## src/rtl/sobel_window_ctrl.sv

```systemverilog
// sobel_window_ctrl: raster sequencer for the 3x3 Sobel datapath.
// Walks every interior pixel of an IMG_W x IMG_H row-major image, fetches
// its nine neighbours through the single read port and offers them as one
// packed window to the gradient core over valid/ready.
// Optional build macro: SOBEL_CTRL_STALL_CNT_EN enables the backpressure
// counter on stall_cnt; without it stall_cnt is tied to zero.
//
// state    | meaning
// ---------+-----------------------------------------------------------
// S_IDLE   | waiting for start; i=1, j=1
// S_FETCH  | nine read cycles, q=0..8, slot q-1 captured for q>=1
// S_LAST   | no read; last slot (P8) captured
// S_PRESENT| window offered; held until win_ready
// S_DONE   | one-cycle done pulse, then back to S_IDLE

module sobel_window_ctrl #(
  parameter int IMG_W  = 64,
  parameter int IMG_H  = 64,
  parameter int ADDR_W = 12,
  parameter int PIX_W  = 8
) (
  input  logic                 clk,
  input  logic                 rst,
  input  logic                 start,
  output logic                 busy,
  output logic                 done,
  output logic                 rd_en,
  output logic [ADDR_W-1:0]    rd_addr,
  input  logic [PIX_W-1:0]     rd_data,
  output logic                 win_valid,
  input  logic                 win_ready,
  output logic [9*PIX_W-1:0]   win_data,
  output logic [ADDR_W-1:0]    win_addr,
  output logic [15:0]          stall_cnt
);

  typedef enum logic [2:0] {S_IDLE, S_FETCH, S_LAST, S_PRESENT, S_DONE} state_t;

  localparam logic [ADDR_W-1:0] W_A    = ADDR_W'(IMG_W);
  localparam logic [ADDR_W-1:0] ONE_A  = ADDR_W'(1);
  localparam logic [ADDR_W-1:0] I_LAST = ADDR_W'(IMG_H - 2);
  localparam logic [ADDR_W-1:0] J_LAST = ADDR_W'(IMG_W - 2);

  state_t              state, state_nxt;
  logic [3:0]          q;
  logic [ADDR_W-1:0]   row_i, col_j;
  logic [ADDR_W-1:0]   centre, fetch_addr;
  logic [PIX_W-1:0]    slot [9];
  logic                start_ok, xfer, last_win;

  assign centre   = row_i * W_A + col_j;
  assign start_ok = (state == S_IDLE) && start;
  assign xfer     = (state == S_PRESENT) && win_ready;
  assign last_win = (row_i == I_LAST) && (col_j == J_LAST);

  // Neighbour address for fetch step q: row offset q/3, column offset q%3.
  always_comb begin
    fetch_addr = centre;
    case (q)
      4'd0:    fetch_addr = centre - W_A - ONE_A;
      4'd1:    fetch_addr = centre - W_A;
      4'd2:    fetch_addr = centre - W_A + ONE_A;
      4'd3:    fetch_addr = centre - ONE_A;
      4'd4:    fetch_addr = centre;
      4'd5:    fetch_addr = centre + ONE_A;
      4'd6:    fetch_addr = centre + W_A - ONE_A;
      4'd7:    fetch_addr = centre + W_A;
      4'd8:    fetch_addr = centre + W_A + ONE_A;
      default: fetch_addr = centre;
    endcase
  end

  // State register.
  always_ff @(posedge clk) begin
    if (rst) state <= S_IDLE;
    else     state <= state_nxt;
  end

  // Next-state decode and all handshake/read-port outputs.
  always_comb begin
    state_nxt = state;
    busy      = 1'b0;
    done      = 1'b0;
    rd_en     = 1'b0;
    rd_addr   = '0;
    win_valid = 1'b0;
    win_addr  = '0;
    case (state)
      S_IDLE: begin
        if (start) state_nxt = S_FETCH;
      end
      S_FETCH: begin
        busy    = 1'b1;
        rd_en   = 1'b1;
        rd_addr = fetch_addr;
        if (q == 4'd8) state_nxt = S_LAST;
      end
      S_LAST: begin
        busy      = 1'b1;
        state_nxt = S_PRESENT;
      end
      S_PRESENT: begin
        busy      = 1'b1;
        win_valid = 1'b1;
        win_addr  = centre;
        if (win_ready) state_nxt = last_win ? S_DONE : S_FETCH;
      end
      S_DONE: begin
        done      = 1'b1;
        state_nxt = S_IDLE;
      end
      default: state_nxt = S_IDLE;
    endcase
  end

  // Fetch step counter, raster position and window slot capture.
  always_ff @(posedge clk) begin
    if (rst) begin
      q     <= '0;
      row_i <= ONE_A;
      col_j <= ONE_A;
      for (int k = 0; k < 9; k++) slot[k] <= '0;
    end else begin
      case (state)
        S_IDLE: begin
          if (start_ok) begin
            q     <= '0;
            row_i <= ONE_A;
            col_j <= ONE_A;
          end
        end
        S_FETCH: begin
          q <= q + 4'd1;
          if (q != 4'd0) slot[q - 4'd1] <= rd_data;
        end
        S_LAST: begin
          slot[8] <= rd_data;
          q       <= '0;
        end
        S_PRESENT: begin
          if (xfer) begin
            q <= '0;
            if (col_j == J_LAST) begin
              col_j <= ONE_A;
              row_i <= row_i + ONE_A;
            end else begin
              col_j <= col_j + ONE_A;
            end
          end
        end
        S_DONE: begin
          row_i <= ONE_A;
          col_j <= ONE_A;
        end
        default: q <= '0;
      endcase
    end
  end

  for (genvar g = 0; g < 9; g++) begin : g_pack
    assign win_data[g*PIX_W +: PIX_W] = slot[g];
  end

`ifdef SOBEL_CTRL_STALL_CNT_EN
  logic [15:0] stall_q;

  // Saturating count of presented-but-not-accepted cycles for this frame.
  always_ff @(posedge clk) begin
    if (rst || start_ok)
      stall_q <= '0;
    else if ((state == S_PRESENT) && !win_ready && (stall_q != 16'hFFFF))
      stall_q <= stall_q + 16'd1;
  end

  assign stall_cnt = stall_q;
`else
  assign stall_cnt = '0;
`endif

endmodule

```

## config.mk

```make
export PLATFORM = ihp-sg13g2
export DESIGN_NAME = sobel_window_ctrl
export DESIGN_NICKNAME = d
export VERILOG_FILES = /design/src/rtl/sobel_window_ctrl.sv
export SDC_FILE = /design/constraint.sdc
export NUM_CORES = 1
export LEC_CHECK = 0
export ABC_AREA = 1
export CAP_MARGIN = 20
export CORE_MARGIN = 20
export CORE_UTILIZATION = 55
export CTS_CLUSTER_SIZE = 7
export DETAILED_ROUTE_END_ITERATION = 7
export DONT_BUFFER_PORTS = 1
export GPL_TIMING_DRIVEN = 0
export PLACE_DENSITY_LB_ADDON = 0.25
export SLEW_MARGIN = 20
export SYNTH_ARGS = -nofsm -noshare
export SYNTH_HDL_FRONTEND = slang
export SYNTH_SLANG_ARGS = --single-unit
```

## constraint.sdc

```tcl
create_clock -name clk -period 4.35 [get_ports clk]
set_clock_uncertainty 0.2 [all_clocks]
set_input_delay 0.87 -clock clk [delete_from_list [all_inputs] [get_ports clk]]
set_output_delay 0.87 -clock clk [all_outputs]
set_load 0.01 [all_outputs]
```

## ihp-sg13g2_excerpts/config.mk

```make
# From ihp-sg13g2/config.mk (excerpt)
# A value set with ?= is a default, which the design's own settings replace.
export DONT_USE_CELLS += \
sg13g2_lgcp_1 \
sg13g2_sighold \
sg13g2_slgcp_1 \
sg13g2_dfrbp_2
export CORE_MARGIN ?= 17.5
export PLACE_DENSITY ?= 0.65
export MIN_ROUTING_LAYER    ?= Metal2
export MAX_ROUTING_LAYER    ?= Metal5
```

## ihp-sg13g2_excerpts/tech.lef

```lef
# From ihp-sg13g2/lef/sg13g2_tech.lef (excerpt)
LAYER Metal1
  TYPE ROUTING ;
  DIRECTION HORIZONTAL ;
  PITCH 0.42 ;
  WIDTH 0.16 ;
END Metal1
LAYER Metal2
  TYPE ROUTING ;
  DIRECTION VERTICAL ;
  PITCH 0.48 ;
  WIDTH 0.20 ;
END Metal2
LAYER Metal3
  TYPE ROUTING ;
  DIRECTION HORIZONTAL ;
  PITCH 0.42 ;
  WIDTH 0.20 ;
END Metal3
LAYER Metal4
  TYPE ROUTING ;
  DIRECTION VERTICAL ;
  PITCH 0.48 ;
  WIDTH 0.20 ;
END Metal4
LAYER Metal5
  TYPE ROUTING ;
  DIRECTION HORIZONTAL ;
  PITCH 0.42 ;
  WIDTH 0.20 ;
END Metal5
# From ihp-sg13g2/lef/sg13g2_stdcell.lef (excerpt)
SITE CoreSite
  CLASS CORE ;
  SIZE 0.48 BY 3.78 ;
END CoreSite
```

## ihp-sg13g2_excerpts/setRC.tcl

```tcl
# From ihp-sg13g2/setRC.tcl (excerpt)
# kohm/um and pF/um, for estimates until the routed wires are extracted.
set_layer_rc -layer Metal2 -resistance 2.53519E-03 -capacitance 1.69121E-04
set_layer_rc -layer Metal3 -resistance 1.54329E-03 -capacitance 1.82832E-04
set_layer_rc -layer Metal4 -resistance 6.31424E-04 -capacitance 1.66454E-04
set_layer_rc -layer Metal5 -resistance 6.84051E-04 -capacitance 8.57431E-05
set_wire_rc -signal -resistance 2.07259E-03 -capacitance 1.73072E-04
set_wire_rc -clock -resistance 2.48603E-03 -capacitance 1.44812E-04
```

## ihp-sg13g2_excerpts/cells.lib

```liberty
/* Parts of the Liberty data used for synthesis and timing (excerpt, values as in the source). It
   holds, for a selection of cell families, the type with the most total area after synthesis of the
   first run. It also covers part of the worst setup path after synthesis of the first run. Delay
   tables are given for some arcs of that path, cut to the rows and columns near its slews and
   loads. Other cells, attributes and tables are omitted. */
/* ihp-sg13g2/lib/sg13g2_stdcell_typ_1p20V_25C.lib */
library (sg13g2_stdcell_typ_1p20V_25C) {
  delay_model : table_lookup;
  capacitive_load_unit (1,pf);
  leakage_power_unit : "1pW";
  time_unit : "1ns";
  voltage_unit : "1V";
  nom_temperature : 25;
  nom_voltage : 1.2;
  operating_conditions (sg13g2_stdcell_typ_1p20V_25C) {
    process : 1;
    temperature : 25;
    voltage : 1.2;
  }
  lu_table_template (TIMING_DELAY_7x7ds1) {
    variable_1 : input_net_transition;
    variable_2 : total_output_net_capacitance;
  }
  cell (sg13g2_buf_8) {
    area : 23.5872;
    pin (X) {
      direction : "output";
      function : "A";
      timing () {
        related_pin : "A";
        timing_sense : positive_unate;
        timing_type : combinational;
        cell_rise (TIMING_DELAY_7x7ds1) {
          index_1 ("0.0186, 0.0966");
          index_2 ("0.001, 0.1872");
          values ( \
            "0.0558704, 0.128711", \
            "0.0936785, 0.167695" \
          );
        }
      }
    }
    pin (A) {
      direction : "input";
      capacitance : 0.00856578;
    }
  }
  cell (sg13g2_dfrbpq_1) {
    area : 48.9888;
    cell_leakage_power : 510.516;
    pin (Q) {
      direction : "output";
      function : "IQ";
      timing () {
        related_pin : "CLK";
        timing_sense : non_unate;
        timing_type : rising_edge;
        cell_rise (TIMING_DELAY_7x7ds1) {
          index_1 ("0.0186, 0.0966");
          index_2 ("0.001, 0.0234");
          values ( \
            "0.156312, 0.221556", \
            "0.193883, 0.259702" \
          );
        }
      }
    }
    pin (CLK) {
      direction : "input";
      capacitance : 0.00276968;
    }
    pin (D) {
      direction : "input";
      capacitance : 0.00141962;
    }
    pin (RESET_B) {
      direction : "input";
      capacitance : 0.00508666;
    }
    ff (IQ,IQN) {
      clear : "RESET_B'";
      clocked_on : "CLK";
      next_state : "D";
    }
  }
  cell (sg13g2_nand2_1) {
    area : 7.2576;
    cell_leakage_power : 81.2456;
    pin (Y) {
      direction : "output";
      function : "!(A*B)";
      timing () {
        related_pin : "A";
        timing_sense : negative_unate;
        timing_type : combinational;
        cell_rise (TIMING_DELAY_7x7ds1) {
          index_1 ("0.0186, 0.0966, 0.174");
          index_2 ("0.001, 0.0234, 0.039");
          values ( \
            "0.022718, 0.0868603, 0.130096", \
            "0.0437056, 0.129513, 0.174291", \
            "0.0541793, 0.163308, 0.213434" \
          );
        }
      }
    }
    pin (A) {
      direction : "input";
      capacitance : 0.00288593;
    }
    pin (B) {
      direction : "input";
      capacitance : 0.00297812;
    }
  }
  cell (sg13g2_nand2_2) {
    area : 10.8864;
    pin (Y) {
      direction : "output";
      function : "!(A*B)";
      timing () {
        related_pin : "A";
        timing_sense : negative_unate;
        timing_type : combinational;
        cell_rise (TIMING_DELAY_7x7ds1) {
          index_1 ("0.0186, 0.0966, 0.174");
          index_2 ("0.001, 0.0468");
          values ( \
            "0.0204448, 0.0866931", \
            "0.0389719, 0.129352", \
            "0.0479238, 0.162963" \
          );
        }
      }
    }
    pin (A) {
      direction : "input";
      capacitance : 0.00559162;
    }
    pin (B) {
      direction : "input";
      capacitance : 0.00571313;
    }
  }
  cell (sg13g2_nor2b_2) {
    area : 12.7008;
    pin (Y) {
      direction : "output";
      function : "!(A+!B_N)";
      timing () {
        related_pin : "A";
        timing_sense : negative_unate;
        timing_type : combinational;
        cell_rise (TIMING_DELAY_7x7ds1) {
          index_1 ("0.0966, 0.174");
          index_2 ("0.001, 0.0468");
          values ( \
            "0.0513053, 0.202243", \
            "0.0617032, 0.235822" \
          );
        }
      }
    }
    pin (A) {
      direction : "input";
      capacitance : 0.00567165;
    }
    pin (B_N) {
      direction : "input";
      capacitance : 0.00268047;
    }
  }
  cell (sg13g2_o21ai_1) {
    area : 9.072;
    cell_leakage_power : 126.64;
    pin (Y) {
      direction : "output";
      function : "!((A1+A2)*B1)";
      timing () {
        related_pin : "A1";
        timing_sense : negative_unate;
        timing_type : combinational;
        cell_rise (TIMING_DELAY_7x7ds1) {
          index_1 ("0.0186, 0.0966, 0.174");
          index_2 ("0.001, 0.0234");
          values ( \
            "0.0668415, 0.223627", \
            "0.0953483, 0.256032", \
            "0.113884, 0.283765" \
          );
        }
      }
    }
    pin (A1) {
      direction : "input";
      capacitance : 0.00337155;
    }
    pin (A2) {
      direction : "input";
      capacitance : 0.0033406;
    }
    pin (B1) {
      direction : "input";
      capacitance : 0.00320963;
    }
  }
  cell (sg13g2_xor2_1) {
    area : 14.5152;
    pin (X) {
      direction : "output";
      function : "(A^B)";
      timing () {
        related_pin : "B";
        timing_sense : non_unate;
        timing_type : combinational;
        cell_fall (TIMING_DELAY_7x7ds1) {
          index_1 ("0.0966, 0.174, 0.3294");
          index_2 ("0.001, 0.0234, 0.039");
          values ( \
            "0.0684126, 0.17613, 0.240803", \
            "0.0867431, 0.213214, 0.281447", \
            "0.112062, 0.271723, 0.351199" \
          );
        }
      }
    }
    pin (A) {
      direction : "input";
      capacitance : 0.00574527;
    }
    pin (B) {
      direction : "input";
      capacitance : 0.00513561;
    }
  }
}
```

======== Word level (Yosys, flattened, before mapping) ========
Memories as Yosys holds them, arrays and structs flattened.
Index checks and enable logic that the tools add are counted.
W data, S select, Z words.
word-level totals
  bits in registers ....................... 31
  bits in latches ......................... 0
  bits in writable memories ............... 72
  bits in read-only memories .............. 0
  input bits .............................. 12
  output and inout port bits .............. 116
  memories ................................ 1
cells by class
  add/sub/neg operators ................... 13
  $mul .................................... 0
  div/mod/pow operators ................... 0
  order comparisons ....................... 0
  equality and inequality tests ........... 19
  shift operators ......................... 0
  mux-type cells .......................... 35
  bitwise operators ....................... 2
  reduce and logical (&&, ||, !) cells .... 13
memory list
  memory  words  bits a word  rd ports  clocked after memory_dff  wr ports  line  source
  slot    9      8            9         0                         9         48    logic [PIX_W-1:0] slot [9];
operators by type and width
  kind                     count
  $pmux W12 S8             1
  $mux W12                 7
  $pmux W12 S3             2
  $add A12 B1 Y12 const B  5
  $sub A12 B1 Y12 const B  3
  $eq A12 B6 Y1 const B    2
  $mux W8                  2
  $pmux W4 S4              1
  $mux W1                  14
  $add A12 B12 Y12         1
  $add A12 B7 Y12 const B  1
  $eq A4 B3 Y1 const B     3
  $mux W3                  4
  $mux W4                  3
  $pmux W3 S4              1
  $sub A12 B7 Y12 const B  1
  $ne A2 B2 Y1 const B     5
  $reduce_and A3 Y1        3
  $eq A4 B2 Y1 const B     2
  $reduce_or A8 Y1         1
  $eq A3 B2 Y1 const B     2
  $add A4 B1 Y4 const B    1
  $eq A4 B1 Y1 const B     1
  $eq A4 B4 Y1 const B     1
  other kinds (13)         15

======== Longest topological paths before layout ========
Gate-level depths: netlist of the first run.
  word-level depth ........................ 7
  depth in mapped cells ................... 20
  mapped depth without buffers ............ 19

======== Worst setup path before layout of the first run ========
OpenSTA, ideal clock, no wires.
  path type ............................... register to output
  from .................................... register col_j[6]
  to ...................................... output port rd_addr[11]
  arrival time ............................ 1.620 ns
  required time ........................... 3.280 ns
  path slack .............................. 1.660 ns
  stages on the path, launching flop included .. 16
  path through ............................ dfrbpq_1 > buf_8 > nand2_2 > o21ai_1 > nand2_2 > nand2_2 > xor2_1 > xor2_1 > nand2_1 > nand3_1 > nor2b_2 > nor2b_1 > nand2_1 > nand3_1 > nor2b_2 > nor2b_2
on the way
  cells in the longest elaborated chain, start to end .. 5
  elaborated cells between the ends (all ways) .. 11
  those cells by class .................... add/sub: 9; mux: 2
ends and longest elaborated chain
  element                                                    line  source
  from (decl)                                                46    logic [ADDR_W-1:0] row_i, col_j;
  from (signal assigned)                                     147   col_j <= col_j + ONE_A;
  $add A12 B12 Y12 *                                         51    assign centre = row_i * W_A + col_j;
  $add A12 B7 Y12 / $sub A12 B7 Y12 (equally long branches)  --
  $add A12 B1 Y12, or another cell as far along              68    4'd8: fetch_addr = centre + W_A + ONE_A;
  $pmux W12 S8 *                                             59    case (q)
  $mux W12 *                                                 88    case (state)
  to (decl)                                                  28    output logic [ADDR_W-1:0] rd_addr,
Mark *: on every way between the ends. The rest lies on a longest branch, timed or not.

======== Final worst setup path of the first run ========
  from .................................... register q[1]
  to ...................................... output port rd_addr[1]
on the way
  cells in the longest elaborated chain, start to end .. 3
  elaborated cells between the ends (all ways) .. 10
  those cells by class .................... eq/ne: 7; mux: 2; reduce/logical: 1
ends and longest elaborated chain
  element                                     line  source
  from (decl)                                 45    logic [3:0] q;
  from (signal assigned)                      133   q <= q + 4'd1;
  $eq A4 B4 Y1, or another cell as far along  59
  $pmux W12 S8 *                              59
  $mux W12 *                                  88
Marked as above.

======== Use of the excerpt's cells after synthesis of the first run ========
instances and area
  library cell      count  area (µm²)
  dfrbpq_1          103    5045.8
  nand2_1           171    1241.0
  o21ai_1           86     780.2
  xor2_1            11     159.7
  nand2_2           14     152.4
  nor2b_2           6      76.2
  buf_8             2      47.2
  other types (26)  350    2950.2
  total             743    10452.7

======== Cell delays on the worst setup path before layout of the first run ========
OpenSTA, ideal clock, no wires.
launch
  path type ............................... register to output
  launch clock arrival .................... 0.0000 ns
arc by arc
  library cell  pins    edge in and out  input slew (ns)  fanout  load capacitance (pF)  cell delay (ns)
  dfrbpq_1      CLK->Q  rise->rise       0.0000           1       0.0087                 0.1698
  buf_8         A->X    rise->rise       0.0467           7       0.0258                 0.0793
  nand2_2       B->Y    rise->fall       0.0276           2       0.0089                 0.0537
  o21ai_1       A1->Y   fall->rise       0.0511           3       0.0160                 0.1849
  nand2_2       A->Y    rise->fall       0.1921           1       0.0055                 0.0771
  nand2_2       A->Y    fall->rise       0.0571           2       0.0081                 0.0418
  xor2_1        B->X    rise->rise       0.0365           7       0.0306                 0.2521
  xor2_1        B->X    rise->fall       0.2783           3       0.0085                 0.1538
  nand2_1       A->Y    fall->rise       0.1125           1       0.0029                 0.0536
  nand3_1       A->Y    rise->fall       0.0412           2       0.0106                 0.1110
  nor2b_2       A->Y    fall->rise       0.1122           3       0.0112                 0.0882
  nor2b_1       B_N->Y  rise->rise       0.0789           1       0.0029                 0.1091
  nand2_1       A->Y    rise->fall       0.0603           1       0.0029                 0.0512
  nand3_1       B->Y    fall->rise       0.0371           1       0.0027                 0.0412
  nor2b_2       B_N->Y  rise->rise       0.0598           1       0.0058                 0.1129
  nor2b_2       A->Y    rise->fall       0.0484           1       0.0100                 0.0404
end of the path
  arrival time ............................ 1.6200 ns
  required time ........................... 3.2800 ns
  path slack .............................. 1.6600 ns

==> results of run 1 <==
## cell type report
class                           count  area, µm²
Fill cell                         941       6280
Sequential cell                   103       5050
Multi-Input combinational cell    533       4700
Tie cell                          119        864
Inverter                           71        399
Clock buffer                       17        392
Buffer                             34        292
Timing Repair Buffer               19        138
Clock inverter                      9       49.0
## per-layer routing
metal   up-vias  track usage [%]  wire length, µm
Metal5        -                0                2
Metal1     2692                -                -
Metal2     2402             24.6            11800
Metal4        2            0.361             1260
Metal3      219             16.0            10400
## worst max-delay path: stages (launching register included)
cell,delay [ps]
dfrbpq_1,170
buf_2,110
nor2_1,60
inv_1,100
nor2_1,70
inv_1,60
nor2_2,90
nor2_1,250
inv_1,70
a21oi_1,280
inv_1,110
buf_4,110
buf_1,140
nor2_1,150
a221oi_1,110
nor2_1,150
## flip-flops by register name (all words and copies together) (netlist names)
signal / cells
state: 3
slot: 72
row_i: 12
q: 4
col_j: 12
## where the power goes
part           total [mW]  internal (mW)  switching [mW]
combinational       0.181         0.0497           0.131
sequential           1.30           1.29         0.00764
clock               0.522          0.284           0.238
total                2.00           1.62           0.376
## worst max-delay path by stage
| stage | slack (ps) | startpoint | endpoint |
|---|---|---|---|
| after floorplan | 1660 | col_j[6] | rd_addr[11] |
| after global placement | 1480 | col_j[6] | rd_addr[11] |
| after detailed placement | 1300 | q[1] | rd_addr[1] |
| after CTS | 930 | q[1] | rd_addr[1] |
| after global routing | 690 | q[1] | rd_addr[1] |
| final | 910 | q[1] | rd_addr[1] |
## through the flow
stage,utilization [%],setup WS (ps)
after floorplan,-,1660
after detailed placement,63.0,1300
after global placement,62.2,1480
after global routing,65.4,687
after CTS,65.4,930
final,65.4,911
## cell families after synthesis
| group | count (synthesis) |
|---|---|
| simple gates | 364 |
| other cells | 2 |
| buf+inv | 105 |
| xor+xnor | 27 |
| flops | 103 |
| compound gates | 142 |
## layout by cell type, fill, tap and decap left out
master,count
nor2_1,78
nor4_1,7
inv_1,75
xor2_1,11
nor3_1,17
a22oi_1,1
and3_1,2
inv_4,1
tielo,16
buf_1,47
dfrbpq_1,103
o21ai_1,86
and2_1,2
a21oi_1,45
a221oi_1,9
nand2_2,14
nor2b_2,6
nor2b_1,8
nand3b_1,1
nand2_1,171
buf_2,3
nand4_1,5
xnor2_1,16
buf_8,18
inv_2,4
nand2b_2,2
nor2_2,7
tiehi,103
nand2b_1,10
nor4_2,1
buf_4,2
nand3_1,33
a21o_1,1
==> results.toml, run 1 <==
[synth]
netlist.area_leader.share_pct = 48.3
synthCells = 743
synth-xor-area-share_pct = 3.75
syn_area_mm2 = 0.0105
synthFlopType = "dfrbpq_1"
yosysWarnings = 1
seq_area_frac_synth_pct = 48.3
yosysMostFrequentCell = "nand2_1"
synth_cell_types = 33
synth_comb_area_leader = "simple AND/OR/NAND/NOR gates"
synth-simple-area-share_pct = 28.4
synth_compound_area_share_pct = 12.8
synth.top_cells.by_count = "171 x nand2_1, 103 x dfrbpq_1, 86 x o21ai_1, 78 x nor2_1, 66 x inv_1"
avgSynthCellArea_um2 = 14.1
ys_ff_latch = 103
synthMuxAreaShare_pct = 0
synthTopCellsByArea = "dfrbpq_1 48%, nand2_1 12%, o21ai_1 7.5%, nor2_1 5.4%, a21oi_1 3.9%"
yosysTopAreaCell = "dfrbpq_1"

[route]
ant_nets = 0
drc = 0
vias = 5315
postRouteWirelength_um = 23500
drtIter0Drc = 353
drt_pass1_iterations = 5
viasPerCell = 5.87
wl_per_cell_um = 26.0

[floorplanning]
die_y_um = 178
rows = 35
die_width_um = 178
die_area_mm2 = 0.0316
ios = 128
tap_cells = 0
start_util_pct = 57.6
core_mm2 = 0.0182

[place]
portBuffers = 0
hpwl_um = 19000
place_area_mm2 = 0.0114
dpl.cell_count = 879
routabilityCongestion = 0.516

[finish]
drive_gt1_share_pct = 6.41
nNetsFinal = 910
fin_cells = 905
antenna_cells = 0
fin_area_mm2 = 0.0119
syn_to_final_growth_pct = 13.7

[worst_setup_path]
arrival_ps = 2370
path_class = "reg -> out"
cp-end-kind = "output port"
critPathRequiredTime_ps = 3280
rrSetupSlack_ps = 2080
cp_max_fo = 8
ff2ff_path_depth = 13
r2r_start = "state[0]"
reg2reg_to = "slot[8][6]"
start_kind = "flip-flop"

[sta]
finalSetupViolations = 0
final_max_slew_viol_count = 0
worst_pin_slew_ps = 445
worst_hold_slack_ps = 92.6
finalSetupTns_ps = 0
final.period_utilization_pct = 79.1
hold_viol = 0
drv_fanout = 1
fmax_ghz = 0.291
relSlewSlack_pct = 82.3
period_needed_ps = 3440
rsz0062_at_grt = "no"

[worst_hold_path]
holdCritPathClass = "reg -> reg"
worstHoldStart = "row_i[11]"
min_path_cells = 1
min_to = "row_i[11]"

[run_status]
violations = "max-fanout violations"
status = "finished with violations"

[global_routing]
grt_pass1_vias = 5125
overflow = 0
grt_max_degree = 17
antenna_found_initial = 0
grt_pass1_wl_um = 35600
grt_util_all_layers_pct = 9.97

[power_and_ir_drop]
power.total_mw = 2.00
power_per_cell_area_mw_per_mm2 = 168
vdd_drop_max_mv = 2.06
p_leak_nw = 439

[clocking]
worstSkewPairLatency_ps = 340
cts_tree = "built"
postCtsHoldBufs = 0
clk_pin_slew_ps = 40
root_buffer = "buf_4"
cts_made_buffers = 17
cts_buffer_depth = 2
htreeDepth = 4
clock-sinks = 103
cts_resized = 0
postCtsSetupBuffers = 0

[run]
maxCapViolCount = 0
Note: power is estimated with default switching activity, not from simulation.
==> run 2, diff against run 1 <==
--- a/config.mk
+++ b/config.mk
@@ -5,7 +5,7 @@
 export SDC_FILE = /design/constraint.sdc
 export NUM_CORES = 1
 export LEC_CHECK = 0
-export ABC_AREA = 1
+export ABC_AREA = 0
 export CAP_MARGIN = 20
 export CORE_MARGIN = 20
 export CORE_UTILIZATION = 55
==> constraint.sdc (replaced) <==
create_clock -name clk -period 3.38 [get_ports clk]
set_clock_uncertainty 0.2 [all_clocks]
set_input_delay 0.676 -clock clk [delete_from_list [all_inputs] [get_ports clk]]
set_output_delay 0.676 -clock clk [all_outputs]
set_load 0.01 [all_outputs]
==> run 2 against run 1 <==
  * The run still ends with max-fanout violations unresolved
  * Non-clock buffer count up 111
  * Worst hold slack better by 39 ps
  * Worst setup slack worse by 710 ps
  * Wire length up 20%
  * Sequential share of layout area down 7.5 points
  * Area after synthesis up 18%
==> results.toml, run 2 <==
[run_status]
status = "finished with violations"
violations = "max-fanout violations"

[route]
drtIter0Drc = 388
vias = 6114
drc = 0
wl_per_cell_um = 27.3
ant_nets = 0
viasPerCell = 5.90
postRouteWirelength_um = 28300
drt_pass1_iterations = 5

[clocking]
cts_made_buffers = 17
cts_tree = "built"
clock-sinks = 103
worstSkewPairLatency_ps = 300
htreeDepth = 4
cts_buffer_depth = 2
clk_pin_slew_ps = 30
root_buffer = "buf_8"

[power_and_ir_drop]
swShare_pct = 16.4
clockPowerShare_pct = 36.8
power_per_cell_area_mw_per_mm2 = 202
p_leak_nw = 509
p_int_mw = 2.44
share_seq_of_total_power_pct = 56.8
vdd_drop_max_mv = 7.12
p_sw_mw = 0.479
combinationalPowerShare_pct = 6.4

[synth]
ys_ff_latch = 103
seq_area_frac_synth_pct = 41.1
synthFlopType = "dfrbpq_1"
synth.top_cells.by_count = "103 x dfrbpq_1, 77 x o21ai_1, 76 x nand2_1, 69 x buf_1, 69 x nor2_1"
synth_cell_types = 36
synthTopCellsByArea = "dfrbpq_1 41%, mux2_1 7.1%, o21ai_1 5.7%, nand2_1 4.5%, buf_1 4.1%"
netlist.area_leader.share_pct = 41.1
synthCells = 828
yosysTopAreaCell = "dfrbpq_1"
avgSynthCellArea_um2 = 14.8
yosysMostFrequentCell = "dfrbpq_1"
yosysWarnings = 1
syn_area_mm2 = 0.0123

[sta]
period_needed_ps = 3180
final.period_utilization_pct = 94.1
setup_ws_ps = 199
fmax_ghz = 0.314
finalSetupViolations = 0
worst_pin_slew_ps = 671
worst_hold_slack_ps = 131
final_max_slew_viol_count = 0
hold_viol = 0
finalSetupTns_ps = 0
relSlewSlack_pct = 73.3
drv_fanout = 1

[finish]
syn_to_final_growth_pct = 17.6
postLayoutCoreUtil_pct = 67.4
layout_common_cells = "128 x buf_1, 103 x dfrbpq_1, 103 x tiehi, 77 x o21ai_1, 76 x nand2_1"
antenna_cells = 0
drive_gt1_share_pct = 6.56
largest-register = "slot"
final_common_cell = "buf_1"
fin_cells = 1036
nNetsFinal = 1041
fillers = 1097
largest_reg_flops = 72
reg_top3 = "slot: 72 flops, col_j: 12 flops, row_i: 12 flops"

[floorplanning]
rows = 38
ios = 128
die_area_mm2 = 0.0359
tap_cells = 0
start_util_pct = 57.3
die_width_um = 189
die_y_um = 189
core_mm2 = 0.0214

[place]
portBuffers = 0
routabilityCongestion = 0.560
hpwl_um = 22700
place_ws_ps = 383
dpl.cell_count = 1003

[worst_setup_path]
cp-end-kind = "output port"
cp-startpoint = "col_j[7]"
critPathMaxStageDelay_ps = 220
worstPathCellList = "buf_8, buf_1, and2_1, a221oi_1, buf_2, o21ai_1, xnor2_1, buf_1, buf_1, o21ai_1, a22oi_1, and3_1, o21ai_1, a21oi_1"
ff2ff_path_depth = 13
cp_max_fo = 8
critPathRequiredTime_ps = 2500
start_kind = "flip-flop"
cp_slowest_cell = "dfrbpq_1"
rrSetupSlack_ps = 780
path_class = "reg -> out"
crit_end = "rd_addr[11]"
reg2reg_to = "row_i[11]"
arrival_ps = 2310
r2r_start = "col_j[9]"

[run]
maxCapViolCount = 0

[global_routing]
grt_util_all_layers_pct = 10.6
grt_pass1_wl_um = 43400
grt_max_degree = 17
antenna_found_initial = 0
grt_pass1_vias = 6184
overflow = 0

[worst_hold_path]
holdCritPathClass = "reg -> reg"
==> run 2: metal layers <==
layer	global-route usage [%]	wire (µm)	vias to the layer above
Metal5	0	40	-
Metal1	-	-	3147
Metal2	26.9	14700	2785
Metal4	0.471	1230	9
Metal3	16.2	12300	173
==> run 2: kinds of logic (layout without fill, tap and decap cells) <==
| kind of cell | count (synthesis) | after routing | synth area share, % |
|---|---|---|---|
| other cells | 2 | 119 | 0.118 |
| simple gates | 372 | 372 | 27.0 |
| buf+inv | 112 | 203 | 7.64 |
| compound gates | 145 | 145 | 11.7 |
| xor+xnor | 46 | 46 | 5.44 |
| flops | 103 | 103 | 41.1 |
| mux | 48 | 48 | 7.09 |
==> run 2: per-stage QoR <==
step	total power [mW]	cell area, µm²
floorplan	1.80	13100
global placement	1.83	13100
detailed placement	1.85	13600
CTS	2.92	14400
global route	2.99	14400
finish	2.92	14400
==> run 2: final cells by class <==
class / count / area, µm² / share of cell area [%]
inverters: 13 / 70.8 / 0.490
clock buffers: 17 / 749 / 5.19
clock inverters: 9 / 49.0 / 0.339
multi-input cells: 611 / 6320 / 43.7
plain buffers: 99 / 867 / 6.00
repair buffers: 65 / 483 / 3.34
tie cells: 119 / 864 / 5.98
flip-flops and latches: 103 / 5050 / 34.9
==> run 2: how the worst min path moves through the flow <==
stage / start / endpoint / slack [ps] / cells after the start
floorplan: slot[1][0] / slot[1][0] / 100 / 2
global route: slot[7][5] / slot[7][5] / 150 / 2
global placement: row_i[11] / row_i[11] / 120 / 2
detailed placement: slot[7][5] / slot[7][5] / 130 / 2
finish: slot[7][5] / slot[7][5] / 130 / 2
CTS: slot[7][5] / slot[7][5] / 140 / 2
==> run 2: power by group through the flow <==
stage / Sequential, mW / Clock [mW] / Combinational (mW)
floorplan: 1.67 / 0 / 0.129
global placement: 1.67 / 0 / 0.163
detailed placement: 1.67 / 0 / 0.177
CTS: 1.66 / 1.09 / 0.178
global route: 1.66 / 1.12 / 0.206
finish: 1.66 / 1.07 / 0.186
==> run 2: critical path: cells and delay by family (launching register included) <==
family,cells,cell delay (ps)
buffers and inverters,5,720
AO/OA/AOI/OAI,6,660
AND/OR/NAND/NOR,2,300
flip-flops,1,220
XOR/XNOR,1,130
==> run 2: what timing repair did <==
item,CTS,global route
setup buffers,0,7
hold buffers,0,0
setup endpoints to repair,0,3
resized for setup,0,10
==> run 3, diff against run 2 <==
--- a/config.mk
+++ b/config.mk
@@ -5,8 +5,9 @@
 export SDC_FILE = /design/constraint.sdc
 export NUM_CORES = 1
 export LEC_CHECK = 0
-export ABC_AREA = 0
+export ABC_AREA = 1
 export CAP_MARGIN = 20
+export CORE_ASPECT_RATIO = 0.7
 export CORE_MARGIN = 20
 export CORE_UTILIZATION = 55
 export CTS_CLUSTER_SIZE = 7
==> run 3 against run 2 <==
  * Critical path depth grew 2
  * Non-clock buffer count down 111
  * Highest routed layer unchanged
  * Utilization increased by 0.66 points
  * Largest cell class is now flip-flops and latches
  * The flow still finishes with violations (max-fanout violations)
  * First-iteration DRC count fell by 21%
  * Critical endpoint is now rd_addr[5]
  * Largest power group unchanged
==> results.toml, run 3 (same netlist as run 1, synthesis figures left out) <==
[route]
wl_metal3_um = 12200
wl_per_cell_um = 27.3
vias = 5232
drt_pass1_iterations = 4
drtIter0Drc = 308
routed-wl-metal4_um = 636
routed.top_layer = "Metal5"
postRouteWirelength_um = 24700
viasPerCell = 5.78
drc = 0
drt-metal2-wl_um = 11900
ant_nets = 0

[sta]
finalSetupTns_ps = 0
finalSetupViolations = 0
worst_hold_slack_ps = 100
worst_pin_slew_ps = 436
fmax_ghz = 0.316
rsz0062_at_grt = "no"
drv_fanout = 1
setup_ws_ps = 220
period_needed_ps = 3160
relSlewSlack_pct = 82.6
hold_viol = 0
final_max_slew_viol_count = 0
final.period_utilization_pct = 93.5

[global_routing]
overflow = 0
grt_util_all_layers_pct = 10.4
grt_max_degree = 17
grt_pass1_vias = 5254
antenna_found_initial = 0
grt_pass1_wl_um = 37200

[finish]
syn_to_final_growth_pct = 17.1
layout_common_cells = "171 x nand2_1, 103 x dfrbpq_1, 103 x tiehi, 86 x o21ai_1, 78 x nor2_1"
drive_gt1_share_pct = 6.52
postLayoutCoreUtil_pct = 68.0
nNetsFinal = 910
largest-register = "slot"
final_common_cell = "nand2_1"
largest_reg_flops = 72
antenna_cells = 0
reg_top3 = "slot: 72 flops, col_j: 12 flops, row_i: 12 flops"

[clocking]
cts_made_buffers = 17
clock-sinks = 103
htreeDepth = 4
worstSkewPairLatency_ps = 300
root_buffer = "buf_8"
clk_pin_slew_ps = 30
cts_buffer_depth = 2
cts_tree = "built"

[floorplanning]
tap_cells = 0
die_area_mm2 = 0.0318
rows = 29
die_y_um = 155
die_width_um = 205
start_util_pct = 58.1
core_mm2 = 0.0180
ios = 128

[worst_hold_path]
min_path_cells = 1
holdCritPathClass = "reg -> reg"
min_to = "row_i[11]"
worstHoldStart = "row_i[11]"

[run_status]
status = "finished with violations"
violations = "max-fanout violations"

[worst_setup_path]
critPathRequiredTime_ps = 2500
start_kind = "flip-flop"
r2r_start = "state[0]"
ff2ff_path_depth = 14
rrSetupSlack_ps = 1140
cp_max_fo = 8
arrival_ps = 2280
reg2reg_to = "slot[8][6]"
cp-startpoint = "q[1]"
path_class = "reg -> out"
cp-end-kind = "output port"

[place]
place_ws_ps = 505
routabilityCongestion = 0.549
hpwl_um = 20500
portBuffers = 0

[power_and_ir_drop]
p_leak_nw = 423
power_per_cell_area_mw_per_mm2 = 244
power.total_mw = 2.99
vdd_drop_max_mv = 4.70

[run]
maxCapViolCount = 0
==> run 3: routing by layer <==
metal	up-vias	global-route usage, %
Metal2	2411	23.5
Metal3	130	18.3
Metal1	2687	-
Metal5	-	0
Metal4	4	0.183
==> run 3: cell type report <==
class,instances,area [µm²]
tie cells,119,864
fillers,868,5750
inverters,71,399
multi-input cells,533,4710
clock buffers,17,749
clock inverters,9,49.0
flip-flops and latches,103,5050
repair buffers,19,138
plain buffers,34,292
==> run 3: worst max-delay path by stage <==
stage	end	slack, ps	cells past startpoint
after detailed placement	rd_addr[0]	510	15
after floorplan	rd_addr[11]	880	15
after CTS	rd_addr[0]	170	15
after global routing	rd_addr[5]	20	16
after global placement	rd_addr[0]	660	14
final	rd_addr[5]	220	16
==> run 3: metrics by stage <==
step           cells  instance area (µm²)
4_1_cts          905                12200
3_5_place_dp     879                11400
3_3_place_gp     860                11300
2_1_floorplan    860                11300
6_report         905                12200
5_1_grt          905                12200
==> run 3: power breakdown <==
part           total, mW  switching (mW)  internal, mW
logic              0.235           0.171        0.0641
registers           1.67         0.00992          1.66
clock network       1.08           0.364         0.717
total               2.99           0.545          2.44
==> run 3: what timing repair did <==
| item | CTS | global route |
|---|---|---|
| resized for setup | 0 | 1 |
| setup buffers | 0 | 0 |
| hold buffers | 0 | 0 |
| setup endpoints to repair | 0 | 2 |
==> run 3: critical path: stages (launching register included) <==
cell and delay, ps:
dfrbpq_1 170, buf_2 110, nor2b_1 200, nand3_1 100, inv_1 160, nor2_2 130
nand2_1 110, buf_1 210, inv_1 100, nor2_1 120, inv_1 50, nor2_1 110
inv_1 50, nor2_1 100, nor3_1 60, a21oi_1 80, a21oi_1 120
